$ cat config.mk
export PLATFORM = asap7
export DESIGN_NAME = seg_scan_driver_flat
export DESIGN_NICKNAME = d
export VERILOG_FILES = /design/src/rtl/seg_scan_driver_if.sv /design/src/rtl/seg_scan_driver.sv /design/src/flat_wrapper.sv
export SDC_FILE = /design/constraint.sdc
export NUM_CORES = 1
export LEC_CHECK = 0
export ABC_AREA = 0
export ABC_CLOCK_PERIOD_IN_PS = 560
export BUFFER_PORTS_ARGS = -buffer_cell BUFx2_ASAP7_75t_R
export CAP_MARGIN = 10
export CORE_ASPECT_RATIO = 0.8
export CORE_MARGIN = 3
export CORE_UTILIZATION = 59
export CORNER = WC
export CTS_CLUSTER_DIAMETER = 25
export CTS_CLUSTER_SIZE = 28
export DETAILED_ROUTE_END_ITERATION = 10
export PLACE_DENSITY = 0.84
export SYNTH_ARGS = -nofsm -noshare
export SYNTH_HDL_FRONTEND = slang
export SYNTH_SLANG_ARGS = --single-unit
export TNS_END_PERCENT = 1
$ cat constraint.sdc
# times in ps, capacitances in fF
create_clock -name clk -period 560 [get_ports clk]
set_input_delay 56 -clock clk [delete_from_list [all_inputs] [get_ports clk]]
set_output_delay 56 -clock clk [all_outputs]
set_load 1 [all_outputs]
$ cat src/rtl/seg_scan_driver_if.sv
// Bus bundle for the seven-segment scan driver.
// The display-side producer drives the digits; the driver returns the anode and segment lines.
interface seg_scan_driver_if;
  logic       load;
  logic [3:0] d1_lo;
  logic [3:0] d10_lo;
  logic [3:0] d1_hi;
  logic [3:0] d10_hi;
  logic       blank_lz;
  logic [3:0] an;
  logic [6:0] seg;
  logic       frame_done;
  logic       pending;

  modport master (
    output load, d1_lo, d10_lo, d1_hi, d10_hi, blank_lz,
    input  an, seg, frame_done, pending
  );

  modport slave (
    input  load, d1_lo, d10_lo, d1_hi, d10_hi, blank_lz,
    output an, seg, frame_done, pending
  );
endinterface

$ cat src/rtl/seg_scan_driver.sv
// Four-digit multiplexed seven-segment driver (common anode).
// Shadowed digit load, commit at frame wrap, leading-zero blanking.
module seg_scan_driver #(
  parameter int PRESCALE     = 50000,
  parameter bit DASH_INVALID = 1'b1
) (
  input logic              clk,
  input logic              rst_n,
  seg_scan_driver_if.slave bus
);

  localparam int CW = $clog2(PRESCALE);
  localparam logic [CW-1:0] LAST = CW'(PRESCALE - 1);

  logic [CW-1:0] cnt;
  logic [1:0]    idx;
  logic          tick;
  logic          boundary;
  logic [15:0]   din;
  logic [15:0]   shadow;
  logic [15:0]   active;
  logic          pend;
  logic          fdone;
  logic [3:0]    an_q;
  logic [6:0]    seg_q;
  logic [3:0]    dig;
  logic          blank;
  logic          z3;
  logic          z2;
  logic          z1;
  logic [3:0]    an_d;
  logic [6:0]    seg_d;

  assign din      = {bus.d10_hi, bus.d1_hi, bus.d10_lo, bus.d1_lo};
  assign tick     = (cnt == LAST);
  assign boundary = tick && (idx == 2'd3);

  function automatic logic [6:0] decode(input logic [3:0] d);
    logic [6:0] s;
    case (d)
      4'd0:    s = 7'b1000000;
      4'd1:    s = 7'b1111001;
      4'd2:    s = 7'b0100100;
      4'd3:    s = 7'b0110000;
      4'd4:    s = 7'b0011001;
      4'd5:    s = 7'b0010010;
      4'd6:    s = 7'b0000010;
      4'd7:    s = 7'b1111000;
      4'd8:    s = 7'b0000000;
      4'd9:    s = 7'b0010000;
      default: s = DASH_INVALID ? 7'b0111111 : 7'b1111111;
    endcase
    return s;
  endfunction

  // Refresh prescaler: one tick per digit slot
  always_ff @(posedge clk or negedge rst_n) begin
    if (!rst_n) begin
      cnt <= '0;
    end else if (tick) begin
      cnt <= '0;
    end else begin
      cnt <= cnt + 1'b1;
    end
  end

  // Digit scan index, advances once per slot
  always_ff @(posedge clk or negedge rst_n) begin
    if (!rst_n) begin
      idx <= 2'd0;
    end else if (tick) begin
      idx <= idx + 2'd1;
    end
  end

  // Shadow capture and tear-free commit at the frame wrap
  always_ff @(posedge clk or negedge rst_n) begin
    if (!rst_n) begin
      shadow <= '0;
      active <= '0;
      pend   <= 1'b0;
      fdone  <= 1'b0;
    end else begin
      fdone <= boundary;
      if (bus.load) begin
        shadow <= din;
      end
      if (boundary) begin
        pend <= 1'b0;
        if (bus.load) begin
          active <= din;
        end else if (pend) begin
          active <= shadow;
        end
      end else if (bus.load) begin
        pend <= 1'b1;
      end
    end
  end

  // Digit select and leading-zero blanking for the current slot
  always_comb begin
    z3    = (active[15:12] == 4'd0);
    z2    = (active[11:8] == 4'd0);
    z1    = (active[7:4] == 4'd0);
    dig   = active[3:0];
    blank = 1'b0;
    unique case (idx)
      2'd0: begin
        dig   = active[3:0];
        blank = 1'b0;
      end
      2'd1: begin
        dig   = active[7:4];
        blank = z3 & z2 & z1;
      end
      2'd2: begin
        dig   = active[11:8];
        blank = z3 & z2;
      end
      2'd3: begin
        dig   = active[15:12];
        blank = z3;
      end
    endcase
    an_d  = ~(4'b0001 << idx);
    seg_d = (bus.blank_lz && blank) ? 7'b1111111 : decode(dig);
  end

  // Registered anode and segment drive
  always_ff @(posedge clk or negedge rst_n) begin
    if (!rst_n) begin
      an_q  <= 4'b1111;
      seg_q <= 7'b1111111;
    end else begin
      an_q  <= an_d;
      seg_q <= seg_d;
    end
  end

  assign bus.an         = an_q;
  assign bus.seg        = seg_q;
  assign bus.frame_done = fdone;
  assign bus.pending    = pend;

endmodule

$ cat src/flat_wrapper.sv
// flat-port wrapper written by rule: the top's interface ports become plain ports
module seg_scan_driver_flat 
#(
  parameter int PRESCALE     = 50000,
  parameter bit DASH_INVALID = 1'b1
)
  (clk, rst_n, bus_load, bus_d1_lo, bus_d10_lo, bus_d1_hi, bus_d10_hi, bus_blank_lz, bus_an, bus_seg, bus_frame_done, bus_pending);
  seg_scan_driver_if bus_i ();
  input logic clk;
  input logic rst_n;
  input wire logic [$bits(bus_i.load)-1:0] bus_load;
  input wire logic [$bits(bus_i.d1_lo)-1:0] bus_d1_lo;
  input wire logic [$bits(bus_i.d10_lo)-1:0] bus_d10_lo;
  input wire logic [$bits(bus_i.d1_hi)-1:0] bus_d1_hi;
  input wire logic [$bits(bus_i.d10_hi)-1:0] bus_d10_hi;
  input wire logic [$bits(bus_i.blank_lz)-1:0] bus_blank_lz;
  output wire logic [$bits(bus_i.an)-1:0] bus_an;
  output wire logic [$bits(bus_i.seg)-1:0] bus_seg;
  output wire logic [$bits(bus_i.frame_done)-1:0] bus_frame_done;
  output wire logic [$bits(bus_i.pending)-1:0] bus_pending;
  assign bus_i.load = bus_load;
  assign bus_i.d1_lo = bus_d1_lo;
  assign bus_i.d10_lo = bus_d10_lo;
  assign bus_i.d1_hi = bus_d1_hi;
  assign bus_i.d10_hi = bus_d10_hi;
  assign bus_i.blank_lz = bus_blank_lz;
  assign bus_an = bus_i.an;
  assign bus_seg = bus_i.seg;
  assign bus_frame_done = bus_i.frame_done;
  assign bus_pending = bus_i.pending;
  seg_scan_driver #(.PRESCALE(PRESCALE), .DASH_INVALID(DASH_INVALID)) u_core (.clk(clk), .rst_n(rst_n), .bus(bus_i));
endmodule
-- Word-level counts from Yosys, hierarchy flattened
Memory sizes are Yosys's and may differ from the RTL's.
Index checks and enable logic that the tools add are counted.
- bits in registers: 63
- bits in read-only memories: 112
- logic and storage cells: 36
- memories kept: 1
- add/sub/neg operators: 2
- equal/unequal tests: 4
- shifts and indexed selects: 1
- muxes and demuxes: 8
- bitwise gates (word level): 3
- reduce and logical (&&, ||, !) cells: 9
- memory list (memory ; words ; width ; rd ports ; clocked after memory_dff ; wr ports ; RTL line ; text):
    (name not given) ; 16 ; 7 ; 1 ; 0 ; 0 ; seg_scan_driver.sv:40 ; case (d)
- operators with widths (kind ; number):
    $mux 16 ; 3
    $add 16x1->16 const B ; 1
    $eq 16x16->1 const B ; 1
    $pmux 4 s4 ; 1
    $logic_not 4->1 ; 3
    $mux 7 ; 1
    $eq 2x2->1 const B ; 2
    $not 4->4 ; 1
    $pmux 1 s4 ; 1
    $reduce_bool 2->1 ; 2
    $shl 1x2->4 const A ; 1
    $add 2x1->2 const B ; 1
    $and 1x1->1 ; 2
    $eq 2x1->1 const B ; 1
    $logic_and 1x1->1 ; 2
    $logic_not 2->1 ; 1
    $mux 1 ; 2
    $reduce_and 2->1 ; 1

-- Logic depth before layout (Yosys ltp)
Gate-level depths: netlist of run 1.
- word-level depth: 6
- mapped depth: 8
- gate-level depth less buffers: 5

-- Worst setup path after synthesis of run 1
Ideal clock, no wire load.
- path type: reg-to-reg
- start: reg u_core.cnt[0]
- end: reg u_core.active[6]
- arrival time: 470.4 ps
- required time: 526.0 ps
- slack: 55.6 ps
- stages on the path, launching flop included: 9
- path buffers: 3
- cell sequence: DFFASRHQNx1 OR4x1 BUFx3 OR5x1 OR5x1 BUFx6f BUFx12f NAND2x1 OA21x2
- word-level cells in the longest chain between the ends: 3
- RTL lines (what ; RTL line ; text):
    start, declared ; seg_scan_driver.sv:15 ; logic [CW-1:0] cnt;
    start signal, assigned ; seg_scan_driver.sv:63 ; cnt <= cnt + 1'b1;
    $eq 16x16->1 ; seg_scan_driver.sv:35 ; assign tick = (cnt == LAST);
    $logic_and 1x1->1 ; seg_scan_driver.sv:36 ; assign boundary = tick && (idx == 2'd3);
    $reduce_and 2->1 (no source line) ; - ;
    end signal, assigned ; seg_scan_driver.sv:91 ; active <= din;
    end signal, assigned ; seg_scan_driver.sv:93 ; active <= shadow;
    end, declared ; seg_scan_driver.sv:21 ; logic [15:0] active;
No other way between the ends.
A chain may end at the register's enable or synchronous reset.

-- Worst setup path after layout of run 1
- start: reg u_core.cnt[0]
- end: reg u_core.cnt[13]
- word-level cells in the longest chain between the ends: 2
- RTL lines (what ; RTL line ; text):
    $add 16x1->16 or $eq 16x16->1 (tied branches) ; seg_scan_driver.sv:63, seg_scan_driver.sv:35 ;
    $mux 16 * ; seg_scan_driver.sv:60 ; end else if (tick) begin
Mark *: on every way between the ends. The rest lies on a longest branch, timed or not.

==> summary.md, run 1 <==
| Metric | Value |
|---|---|
| Status | `finished clean` |
| Cell area after layout | `51.4 µm²` |
| P_sw | `0.0503 mW` |
| DP Wirelength | `537 µm` |
| Crit path capture type | `flip-flop` |
| Critical Path Slowest Stage Cell | `DFFASRHQNx1` |
| Layout filler cell count | `349` |
| Worst setup margin | `44.3 ps` |
| Setup Slack @ Placement | `58.2 ps` |
| Ports | `33` |
| Max Cap Violations | `0` |
| Wire per inst | `1.62 µm` |
| Clock share of power | `37.1%` |
| Via Count | `2676` |
| Number of DRC markers in iteration 0 | `64` |
| Final nets | `405` |
| CP most frequent cell | `OR4x1` |
| Peak VDD IR | `0.00142 V` |
| Leakage | `471 nW` |
| R2R Path Start | `u_core.cnt[0]` |
| Syn_area_per_cell | `0.159 µm²` |
| Sw Ratio | `28.6%` |
| Synth area leader | `DFFASRHQNx1` |
| Yosys Warn Count | `1` |
| PostCTS Resize Cnt | `0` |
| FF-to-FF End | `u_core.cnt[13]` |
| Remaining DRCs | `0` |
| Global placer's final weighted congestion | `0.539` |
| Post-synth top area share | `55.4%` |
| Initial Util | `62.2%` |
| Reg power frac | `49.2%` |
| GRT Overall Usage | `4.36%` |
| Share of cells above drive strength 1 | `32.1%` |
| Post-Syn Area | `43.1 µm²` |
| Core Area | `69.3 µm²` |
| Worst path arrival time | `579 ps` |
| Total negative slack | `0 ps` |
| Setup repair after global routing missed its margin | `no` |
| Min Hold Slack | `8.20 ps` |
| Post-DRT Antenna Nets | `0` |
| Worst-path cell chain | `OR4x1 -> BUFx2 -> OR4x1 -> OR3x1 -> OR2x2 -> XNOR2x2` |
| CTS buffer count | `9` |
| Worst R2R Path Depth | `6` |
| Clock Skews | `9.66 ps` |
| Reg2Reg Setup Slack | `44 ps` |
| Area contributors post-synth | `DFFASRHQNx1, NAND2x1, AO21x1, OA21x2, NOR2x1` |
| Root buffer cell | `BUFx2` |
| H-tree depth | `3` |
| Multi-input gate area | `16.4 µm²` |
| Period Utilization, post-route | `92.1%` |
| Unique masters post-synth | `27` |
| Int Power | `0.125 mW` |
| Final slew viol count | `0` |
| Syn Inst Count | `271` |
| Worst-margin pin slew | `200 ps` |
| Register area share after synthesis | `55.4%` |
| Pin count of the biggest net entering global routing | `40` |
| Placed cell count | `411` |
| Area Overhead vs Synth | `19.3%` |
| Gr ovfl total | `0` |
| Setup Crit Path Kind | `flip-flop to flip-flop` |
| CTS clk-pin slew, worst paths | `45 ps` |
| Endpoints failing hold | `0` |
| Placed instance area | `48.7 µm²` |
| Pwr per Cell Area | `3430 nW/µm²` |
| Worst setup path end | `u_core.cnt[13]` |
| Min cycle time layout | `516 ps` |
| DR vias/cell | `6.04` |
| Clock Sinks | `63` |
| Gate power share | `13.8%` |
| First-pass GRT wire length | `1210 µm` |
| Via count of the first global-routing pass | `2486` |
| Crit path max fanout | `7` |
| FF+latch area | `23.9 µm²` |
| Std-Cell Rows | `27` |
| CTS tree | `built` |
| Die outline width | `15.6 µm` |
| Crit path launch type | `flip-flop` |
| Port Buf Inserts | `32` |
| Final wirelength | `719 µm` |
| DRT Pass-1 Iters | `3` |
| CP startpoint | `u_core.cnt[0]` |
| Post-synthesis register bit count | `63` |
| Clk buf depth | `2` |
| Setup violators final | `0` |
| Slew headroom | `37.6%` |
| Slowest stage delay, CP | `127 ps` |
| Fmax | `1.94 GHz` |
| Worst min-delay path class | `primary input to async pin` |
| Die Ht | `13.6 µm` |
| Worst-skew pair later-pin latency | `94 ps` |
| Ant diodes | `0` |
| Req. time, crit path | `623 ps` |
| Final cell count without fillers | `443` |
| Die ar. | `212 µm²` |
| Most frequent cells in the layout | `BUFx2, DFFASRHQNx1, TIEHIx1, INVx1, NAND2x1` |
cells in the mapped netlist:
library cell,number
DFFASRHQNx1,63
INVx1,30
NAND2x1,27
AO21x1,23
NOR2x1,22
OA21x2,19
OR4x1,11
BUFx2,9
XNOR2x2,9
OR2x2,8
AND2x2,7
OA211x2,7
OAI21x1,7
AND3x1,5
OR3x1,4
XOR2x2,4
AND4x1,2
AOI21x1,2
BUFx12f,2
BUFx3,2
OR5x1,2
AND5x1,1
AO221x1,1
AO32x1,1
BUFx6f,1
MAJx2,1
TIEHIx1,1
stage by stage:
step / util [%] / total power, mW
2_1_floorplan: - / 0.105
3_3_place_gp: 70.3 / 0.111
6_report: 74.2 / 0.176
4_1_cts: 74.2 / 0.177
3_5_place_dp: 70.3 / 0.112
5_1_grt: 74.2 / 0.182
final cells by class:
cell class              count  area share [%]
flip-flops and latches     63            46.5
multi-input cells         163            31.8
repair buffers             55            7.91
tie cells                  63            5.36
well taps                  54            3.06
inverters                  30            2.55
clock buffers              13            2.50
clock inverters             2           0.312
worst max-delay path, delay by kind of cell (launching register included):
family	cells	cell delay, ps
buf+inv	1	47
simple gates	4	270
flops	1	127
xor+xnor	1	42
cell families after synthesis:
kind of cell             synth area share (%)
AO/OA/AOI/OAI                            14.1
XOR/XNOR                                 4.84
buffers and inverters                    6.53
adder cells (fa/ha/maj)                 0.304
AND/OR/NAND/NOR                          18.7
flip-flops                               55.4
other                                   0.101
state kept, by name, summed over array words and instances, names as in the netlist:
signal / cells
u_core.shadow: 16
u_core.bus.seg: 7
u_core.cnt: 16
u_core.bus.an: 4
u_core.bus.frame_done: 1
u_core.bus.pending: 1
u_core.active: 16
u_core.idx: 2
worst min-delay path by stage:
stage / start / endpoint / slack [ps] / cells after the start
2_1_floorplan: rst_n / u_core.bus.an[0] / 13 / 0
3_3_place_gp: u_core.idx[1] / u_core.bus.an[0] / 87 / 1
3_5_place_dp: u_core.idx[1] / u_core.bus.an[0] / 89 / 1
4_1_cts: rst_n / u_core.cnt[3] / 7 / 2
5_1_grt: bus_d1_hi[3] / u_core.shadow[11] / 6 / 3
6_report: rst_n / u_core.active[5] / 8 / 2
routing by layer:
metal  share of wire (%)  up-vias  wire (µm)  GRT usage, %
M3                    42      123        305          7.26
M7                     0        -          0             0
M4                    12       23         89          2.47
M2                    41     1479        293          9.99
M1                     -     1051          -             -
M6                     0        0          0             0
M5                   4.2        0         30          1.77
power by group through the flow:
| stage | Clock, mW | Combinational [mW] | Sequential [mW] |
|---|---|---|---|
| after detailed placement | 0 | 0.0226 | 0.0890 |
| final | 0.0653 | 0.0242 | 0.0866 |
| after global routing | 0.0691 | 0.0262 | 0.0869 |
| after global placement | 0 | 0.0224 | 0.0889 |
| after floorplan | 0 | 0.0163 | 0.0885 |
| after CTS | 0.0662 | 0.0243 | 0.0866 |
repair_timing:
action	4_1_cts	5_1_grt
hold buffers	17	0
setup buffers	0	0
hold endpoints to repair	43	0
(Power assumes the default switching activity.)
==> run 2, diff against run 1 <==
--- a/config.mk
+++ b/config.mk
@@ -6,17 +6,17 @@
 export NUM_CORES = 1
 export LEC_CHECK = 0
 export ABC_AREA = 0
-export ABC_CLOCK_PERIOD_IN_PS = 560
+export ABC_CLOCK_PERIOD_IN_PS = 660
 export BUFFER_PORTS_ARGS = -buffer_cell BUFx2_ASAP7_75t_R
 export CAP_MARGIN = 10
 export CORE_ASPECT_RATIO = 0.8
 export CORE_MARGIN = 3
-export CORE_UTILIZATION = 59
+export CORE_UTILIZATION = 60
 export CORNER = WC
 export CTS_CLUSTER_DIAMETER = 25
 export CTS_CLUSTER_SIZE = 28
 export DETAILED_ROUTE_END_ITERATION = 10
-export PLACE_DENSITY = 0.84
+export PLACE_DENSITY = 0.85
 export SYNTH_ARGS = -nofsm -noshare
 export SYNTH_HDL_FRONTEND = slang
 export SYNTH_SLANG_ARGS = --single-unit
==> constraint.sdc (replaced) <==
# times in ps, capacitances in fF
create_clock -name clk -period 660 [get_ports clk]
set_input_delay 66 -clock clk [delete_from_list [all_inputs] [get_ports clk]]
set_output_delay 66 -clock clk [all_outputs]
set_load 1 [all_outputs]
==> run 2 against run 1 <==
  * Register-to-register slack better by 59 ps
  * Sequential power is 15% lower
  * Die area is 0.98% lower
  * Largest power group unchanged
==> summary.md, run 2 (synthesized netlist as in run 1, its figures left out) <==
| Metric | Value |
|---|---|
| First-pass GRT wire length | `1180 µm (-1.9%)` |
| Hold_buf cts | `15 (-2)` |
| DR vias/cell | `6.10 (+1.1%)` |
| Post-CTS Setup Inserts | `0 (unchanged)` |
| Worst-skew pair later-pin latency | `94 ps (about the same)` |
| Clock Sinks | `63 (unchanged)` |
| Largest delay share family, worst path | `simple AND/OR/NAND/NOR gates` |
| Req. time, crit path | `726 ps (+103 ps)` |
| Critical Path Slowest Stage Cell | `DFFASRHQNx1` |
| Via count of the first global-routing pass | `2508 (+0.88%)` |
| Setup repair after global routing missed its margin | `no` |
| Final nets | `403 (-0.49%)` |
| DRT Pass-1 Iters | `3 (unchanged)` |
| Worst path arrival time | `622 ps (+44 ps)` |
| Gate power share | `13.2% (-0.6 points)` |
| Ant diodes | `0 (unchanged)` |
| Worst-margin pin slew | `203 ps (+3.67 ps)` |
| Endpoints failing hold | `0 (unchanged)` |
| P_sw | `0.0426 mW (-15%)` |
| Setup violators final | `0 (unchanged)` |
| H-tree depth | `3 (unchanged)` |
| DP Wirelength | `535 µm (-0.41%)` |
| Via Count | `2698 (+0.82%)` |
| Global placer's final weighted congestion | `0.546 (+1.4%)` |
| CTS tree | `built` |
| R2R Path Start | `u_core.cnt[0]` |
| Int Power | `0.113 mW (-10%)` |
| Final slew viol count | `0 (unchanged)` |
| Layout filler cell count | `326 (-6.6%)` |
| PostCTS Resize Cnt | `0 (unchanged)` |
| Sw Ratio | `27.3% (-1.2 points)` |
| Clock share of power | `39.6% (+2.5 points)` |
| Min cycle time layout | `557 ps (+40.9 ps)` |
| Reg2Reg Setup Slack | `103 ps (+59 ps)` |
| CTS buffer count | `9 (unchanged)` |
| Pwr per Cell Area | `3030 nW/µm² (-12%)` |
| Die ar. | `210 µm² (-0.98%)` |
| Worst min-delay path class | `primary input to async pin` |
| Worst R2R Path Depth | `6 (unchanged)` |
| Slew headroom | `36.4% (-1.1 points)` |
| Ports | `33 (unchanged)` |
| Die outline width | `15.5 µm (-0.51%)` |
| FF+latch area | `23.9 µm² (unchanged)` |
| Worst-path cell chain | `OR4x1 -> OR5x1 -> OR5x1 -> BUFx3 -> NAND2x1 -> OA21x2` |
| Share of cells above drive strength 1 | `32.0% (-0.17 points)` |
| Pin count of the biggest net entering global routing | `42 (+5.0%)` |
| Setup Crit Path Kind | `flip-flop to flip-flop` |
| GRT Overall Usage | `4.28% (-0.077 points)` |
| Crit path max fanout | `32 (+25)` |
| Crit path launch type | `flip-flop` |
| Root buffer cell | `BUFx2` |
| Pwr Total | `0.156 mW (-11%)` |
| Period Utilization, post-route | `84.3% (-7.8 points)` |
| Slowest stage delay, CP | `125 ps (-2 ps)` |
| CP most frequent cell | `OR5x1` |
| Area Overhead vs Synth | `19.4% (about the same)` |
| Std-Cell Rows | `27 (unchanged)` |
| Total negative slack | `0 ps (unchanged)` |
| Most frequent cells in the layout | `DFFASRHQNx1, TIEHIx1, BUFx2, INVx1, NAND2x1` |
| Clock Skews | `9.17 ps (-0.489 ps)` |
| Largest regs | `u_core.active x16, u_core.cnt x16, u_core.shadow x16` |
| CTS clk-pin slew, worst paths | `46 ps (about the same)` |
| FF-to-FF End | `u_core.active[7]` |
| Core Area | `68.9 µm² (-0.57%)` |
| Reg power frac | `47.2% (-2.0 points)` |
| Multi-input gate area | `16.4 µm² (unchanged)` |
| Post-DRT Antenna Nets | `0 (unchanged)` |
| Gr ovfl total | `0 (unchanged)` |
| Clk buf depth | `2 (unchanged)` |
| Crit path capture type | `flip-flop` |
| Wire per inst | `1.62 µm (-0.33%)` |
| Initial Util | `62.6% (+0.35 points)` |
| Leakage | `472 nW (+0.15%)` |
| Fmax | `1.80 GHz (-7.3%)` |
| Final wirelength | `715 µm (-0.56%)` |
| Peak VDD IR | `0.00129 V (-9.0%)` |
| Number of DRC markers in iteration 0 | `137 (+110%)` |
| Worst path buffer plus inverter count | `1 (unchanged)` |
| Status | `finished clean` |
| Die Ht | `13.6 µm (-0.47%)` |
| Max Cap Violations | `0 (unchanged)` |
| Remaining DRCs | `0 (unchanged)` |
| Port Buf Inserts | `32 (unchanged)` |
==> run 2: power by group through the flow <==
stage	Sequential (mW)	Combinational (mW)	Clock [mW]
after detailed placement	0.0755	0.0193	0
after global placement	0.0755	0.0189	0
final	0.0735	0.0206	0.0617
after floorplan	0.0751	0.0139	0
after CTS	0.0735	0.0204	0.0627
after global routing	0.0737	0.0221	0.0657
==> run 2: how the worst max path moves through the flow <==
stage | start | end | depth (start not counted)
4_1_cts | u_core.cnt[0] | u_core.active[1] | 6
5_1_grt | u_core.cnt[0] | u_core.active[3] | 6
3_3_place_gp | u_core.cnt[0] | u_core.active[8] | 6
2_1_floorplan | u_core.cnt[0] | u_core.active[6] | 8
6_report | u_core.cnt[0] | u_core.active[7] | 6
3_5_place_dp | u_core.cnt[0] | u_core.active[15] | 6
==> run 2: per-stage QoR <==
| stage | utilization [%] | area [µm²] | hold WS (ps) | setup WS (ps) | instances |
|---|---|---|---|---|---|
| detailed placement | 70.5 | 48.5 | 94.2 | 120 | 409 |
| floorplan | - | 45.8 | 23.2 | 156 | 333 |
| CTS | 74.5 | 51.3 | 0.866 | 107 | 440 |
| global route | 74.7 | 51.4 | 15.1 | 90.0 | 442 |
| global placement | 70.5 | 48.5 | 93.0 | 127 | 409 |
| finish | 74.7 | 51.4 | 19.2 | 103 | 442 |
==> run 2: area by class of cell <==
class / instances / area share [%]
Tie cell: 63 / 5.36
Timing Repair Buffer: 53 / 7.57
Tap cell: 54 / 3.06
Multi-Input combinational cell: 163 / 31.8
Clock buffer: 15 / 3.09
Inverter: 30 / 2.55
Clock inverter: 1 / 0.142
Sequential cell: 63 / 46.4
==> run 2: worst reg2reg max path, stage delays in order (launching register included) <==
cell,delay (ps)
DFFASRHQNx1,125
OR4x1,101
OR5x1,80
OR5x1,70
BUFx3,68
NAND2x1,48
OA21x2,37
==> run 2: layer usage <==
metal	routed length (µm)	track usage [%]
M5	38	1.90
M3	308	7.24
M6	0	0
M4	102	2.54
M7	0	0
M2	265	9.46
==> run 3, diff against run 2 <==
--- a/config.mk
+++ b/config.mk
@@ -5,8 +5,8 @@
 export SDC_FILE = /design/constraint.sdc
 export NUM_CORES = 1
 export LEC_CHECK = 0
-export ABC_AREA = 0
-export ABC_CLOCK_PERIOD_IN_PS = 660
+export ABC_AREA = 1
+export ABC_CLOCK_PERIOD_IN_PS = 520
 export BUFFER_PORTS_ARGS = -buffer_cell BUFx2_ASAP7_75t_R
 export CAP_MARGIN = 10
 export CORE_ASPECT_RATIO = 0.8
==> constraint.sdc (replaced) <==
# times in ps, capacitances in fF
create_clock -name clk -period 520 [get_ports clk]
set_input_delay 52 -clock clk [delete_from_list [all_inputs] [get_ports clk]]
set_output_delay 52 -clock clk [all_outputs]
set_load 1 [all_outputs]
==> run 3 against run 2 <==
  * Setup slack got worse by 48 ps
  * Flip-flop and latch count did not move
  * Combinational power fell by 23%
  * Count of clock-buffer cells in the layout fell by 2
  * Cell count rose by 17%
  * Hold slack got worse by 10 ps
  * Sequential power rose by 20%
  * First-iteration DRC count fell by 59%
  * Clock power rose by 12%
  * Wire length rose by 24%
  * Critical path depth rose by 2
  * Non-clock buffer count rose by 7
  * Largest power group unchanged
  * Highest routed layer unchanged
==> summary.md, run 3 <==
| Metric | Value |
|---|---|
| Status | `finished clean` |
| CTS tree | `built` |
| Setup repair after global routing missed its margin | `no` |
| FF+latch area | `23.9 µm² (unchanged)` |
| Final wirelength | `889 µm (+24%)` |
| Final nets | `473 (+17%)` |
| Post-Syn Area | `52.0 µm² (+21%)` |
| Final cell count without fillers | `515 (+17%)` |
| GRT Overall Usage | `4.71% (+0.42 points)` |
| Crit path max fanout | `32 (unchanged)` |
| Initial Util | `64.0% (+1.5 points)` |
| Commonest cells post-synth | `DFFASRHQNx1, NOR2x1, INVx1, NAND2x1, AO21x1` |
| Yosys Warn Count | `1 (unchanged)` |
| Remaining DRCs | `0 (unchanged)` |
| Min cycle time layout | `464 ps (-92.4 ps)` |
| Routed wl M3 | `421 µm (+37%)` |
| Worst path arrival time | `527 ps (-95 ps)` |
| Fmax | `2.15 GHz (+20%)` |
| Clock Skews | `10.8 ps (+1.68 ps)` |
| Worst-skew pair later-pin latency | `96 ps (+3 ps)` |
| Post-synthesis register bit count | `63 (unchanged)` |
| CTS buffer count | `9 (unchanged)` |
| Post-CTS Setup Inserts | `0 (unchanged)` |
| Via Count | `3140 (+16%)` |
| Number of DRC markers in iteration 0 | `56 (-59%)` |
| H-tree depth | `3 (unchanged)` |
| Most frequent cell after synthesis | `DFFASRHQNx1` |
| Area Overhead vs Synth | `14.6%` |
| DR WL M4 | `91 µm (-11%)` |
| Min Hold Slack | `9.19 ps (-10.0 ps)` |
| Setup violators final | `0 (unchanged)` |
| Pin count of the biggest net entering global routing | `33 (-21%)` |
| Crit path capture type | `flip-flop` |
| DRT Pass-1 Iters | `2 (-1)` |
| Most frequent cells in the layout | `BUFx2, DFFASRHQNx1, TIEHIx1, NOR2x1, NAND2x1` |
| Ports | `33 (unchanged)` |
| Core Area | `81.2 µm² (+18%)` |
| Pwr per Cell Area | `2900 nW/µm² (-4.3%)` |
| Std-Cell Rows | `29 (+7.4%)` |
| Syn_area_per_cell | `0.148 µm² (-6.9%)` |
| Pwr Total | `0.173 mW (+11%)` |
| Share of cells above drive strength 1 | `24.1% (-7.9 points)` |
| Layout filler cell count | `398 (+22%)` |
| Multi-input gate area | `23.4 µm² (+43%)` |
| Syn Inst Count | `351 (+30%)` |
| Synth area leader | `DFFASRHQNx1` |
| Placed cell count | `478 (+17%)` |
| Clk buf depth | `2 (unchanged)` |
| Die ar. | `235 µm² (+12%)` |
| Clock Sinks | `63 (unchanged)` |
| CTS clk-pin slew, worst paths | `48 ps (+2 ps)` |
| Die Ht | `14.3 µm (+5.5%)` |
| Unique masters post-synth | `29 (+7.4%)` |
| Post-synthesis async set-or-reset flop share | `100% (unchanged)` |
| Max Cap Violations | `0 (unchanged)` |
| Die outline width | `16.4 µm (+6.0%)` |
| Via count of the first global-routing pass | `2981 (+19%)` |
| Req. time, crit path | `583 ps (-143 ps)` |
| M2 WL | `339 µm (+28%)` |
| Register area share after synthesis | `45.9% (-9.5 points)` |
| Largest regs | `u_core.active x16, u_core.cnt x16, u_core.shadow x16` |
| Leakage | `609 nW (+29%)` |
| Placed instance area | `56.6 µm² (+17%)` |
| Root buffer cell | `BUFx2` |
| DP Wirelength | `655 µm (+23%)` |
| Post-synth top area share | `45.9% (-9.5 points)` |
| Slew headroom | `24.6% (-12 points)` |
| Final slew viol count | `0 (unchanged)` |
| Worst-margin pin slew | `241 ps (+37.8 ps)` |
| Endpoints failing hold | `0 (unchanged)` |
| Gr ovfl total | `0 (unchanged)` |
| Commonest non-fill, non-tap cell in the layout | `BUFx2` |
| First-pass GRT wire length | `1460 µm (+23%)` |
| Period Utilization, post-route | `89.3% (+4.9 points)` |
| Total negative slack | `0 ps (unchanged)` |
| Ant diodes | `0 (unchanged)` |
| Post-DRT Antenna Nets | `0 (unchanged)` |
| Worst min-delay path class | `primary input to async pin` |
| Peak VDD IR | `0.00117 V (-9.3%)` |
| Wire per inst | `1.73 µm (+6.7%)` |
| Port Buf Inserts | `32 (unchanged)` |
| Area contributors post-synth | `DFFASRHQNx1, NAND3x1, NOR2x1, NAND2x1, AO21x1` |
| PostCTS Resize Cnt | `0 (unchanged)` |
| Global placer's final weighted congestion | `0.561 (+2.7%)` |
| Cell area after layout | `59.6 µm² (+16%)` |
| DR vias/cell | `6.10 (-0.11%)` |
| Post-synth top flop | `DFFASRHQNx1` |
| Setup Crit Path Kind | `flip-flop to flip-flop` |
| Crit path launch type | `flip-flop` |
-- run 3: changes by cell type after synthesis, sizes merged, moves of 8 or more --
cell   change
OA21      -15
NAND3     +25
OR4       -11
NOR3      +13
XNOR2      -8
NOR2      +24
NAND2     +15
AO21      +14
INV       +12
BUF       +17
-- run 3: per-layer routing --
layer / up-vias / track usage [%] / part of all wire [%]
M7: - / 0 / 0
M6: 0 / 0 / 0
M5: 0 / 1.74 / 4.2
M4: 24 / 2.05 / 10
M3: 160 / 8.53 / 47
M2: 1719 / 10.7 / 38
M1: 1237 / - / -
-- run 3: what timing repair did --
action	CTS	global route
hold buffers	20	2
endpoints found under the setup margin	0	0
hold endpoints to repair	40	2
-- run 3: critical path, stage by stage (launching register included) --
cell,delay [ps]
DFFASRHQNx1,110
NOR2x1,40
NAND2x2,33
NOR2x1,43
INVx1,30
NOR3x1,24
BUFx5,67
AO21x1,54
NAND2x1,18
-- run 3: where the power goes --
| part | internal (mW) | leakage, nW | total, mW | switching (mW) |
|---|---|---|---|---|
| logic | 0.00587 | 427 | 0.0159 | 0.00961 |
| registers | 0.0866 | 160 | 0.0879 | 0.00114 |
| clock network | 0.0304 | 21.3 | 0.0689 | 0.0385 |
-- run 3: cells by family after synthesis --
group / Yosys count / synth area share (%)
and+or+nand+nor: 145 / 30.7
buffers and inverters: 73 / 9.03
DFF: 63 / 45.9
AOI/OAI and AO/OA: 57 / 10.7
xor gates and xnor gates: 11 / 3.39
adders and majority gates: 1 / 0.252
other: 1 / 0.0841
-- run 3: through the flow --
step	utilization [%]	worst slack (ps)
5_1_grt	73.4	33.3
4_1_cts	73.2	59.5
3_5_place_dp	69.7	69.3
3_3_place_gp	69.7	77.3
2_1_floorplan	-	110
6_report	73.4	55.8
-- run 3: path summary, 6_finish.rpt --
check	depth (start not counted)	slack, ps	startpoint	endpoint
min in group clk	3	10	bus_d1_lo[3]	u_core.shadow[3]
hold reg to reg	1	82	u_core.idx[0]	u_core.bus.an[2]
setup / recovery	8	56	u_core.cnt[0]	u_core.active[0]
max in group asynchronous	4	369	rst_n	u_core.active[12]
hold / removal	3	9	rst_n	u_core.bus.frame_done
setup reg to reg	8	56	u_core.cnt[0]	u_core.active[0]
-- run 3: layout make-up --
class                      count  area share (%)
clock inverter                 2           0.269
clock buffer                  13            2.03
multi-input combinational    214            39.2
tap                           58            2.84
inverter                      42            3.38
tie                           63            4.62
sequential                    63            40.1
timing repair buffer          60            7.56
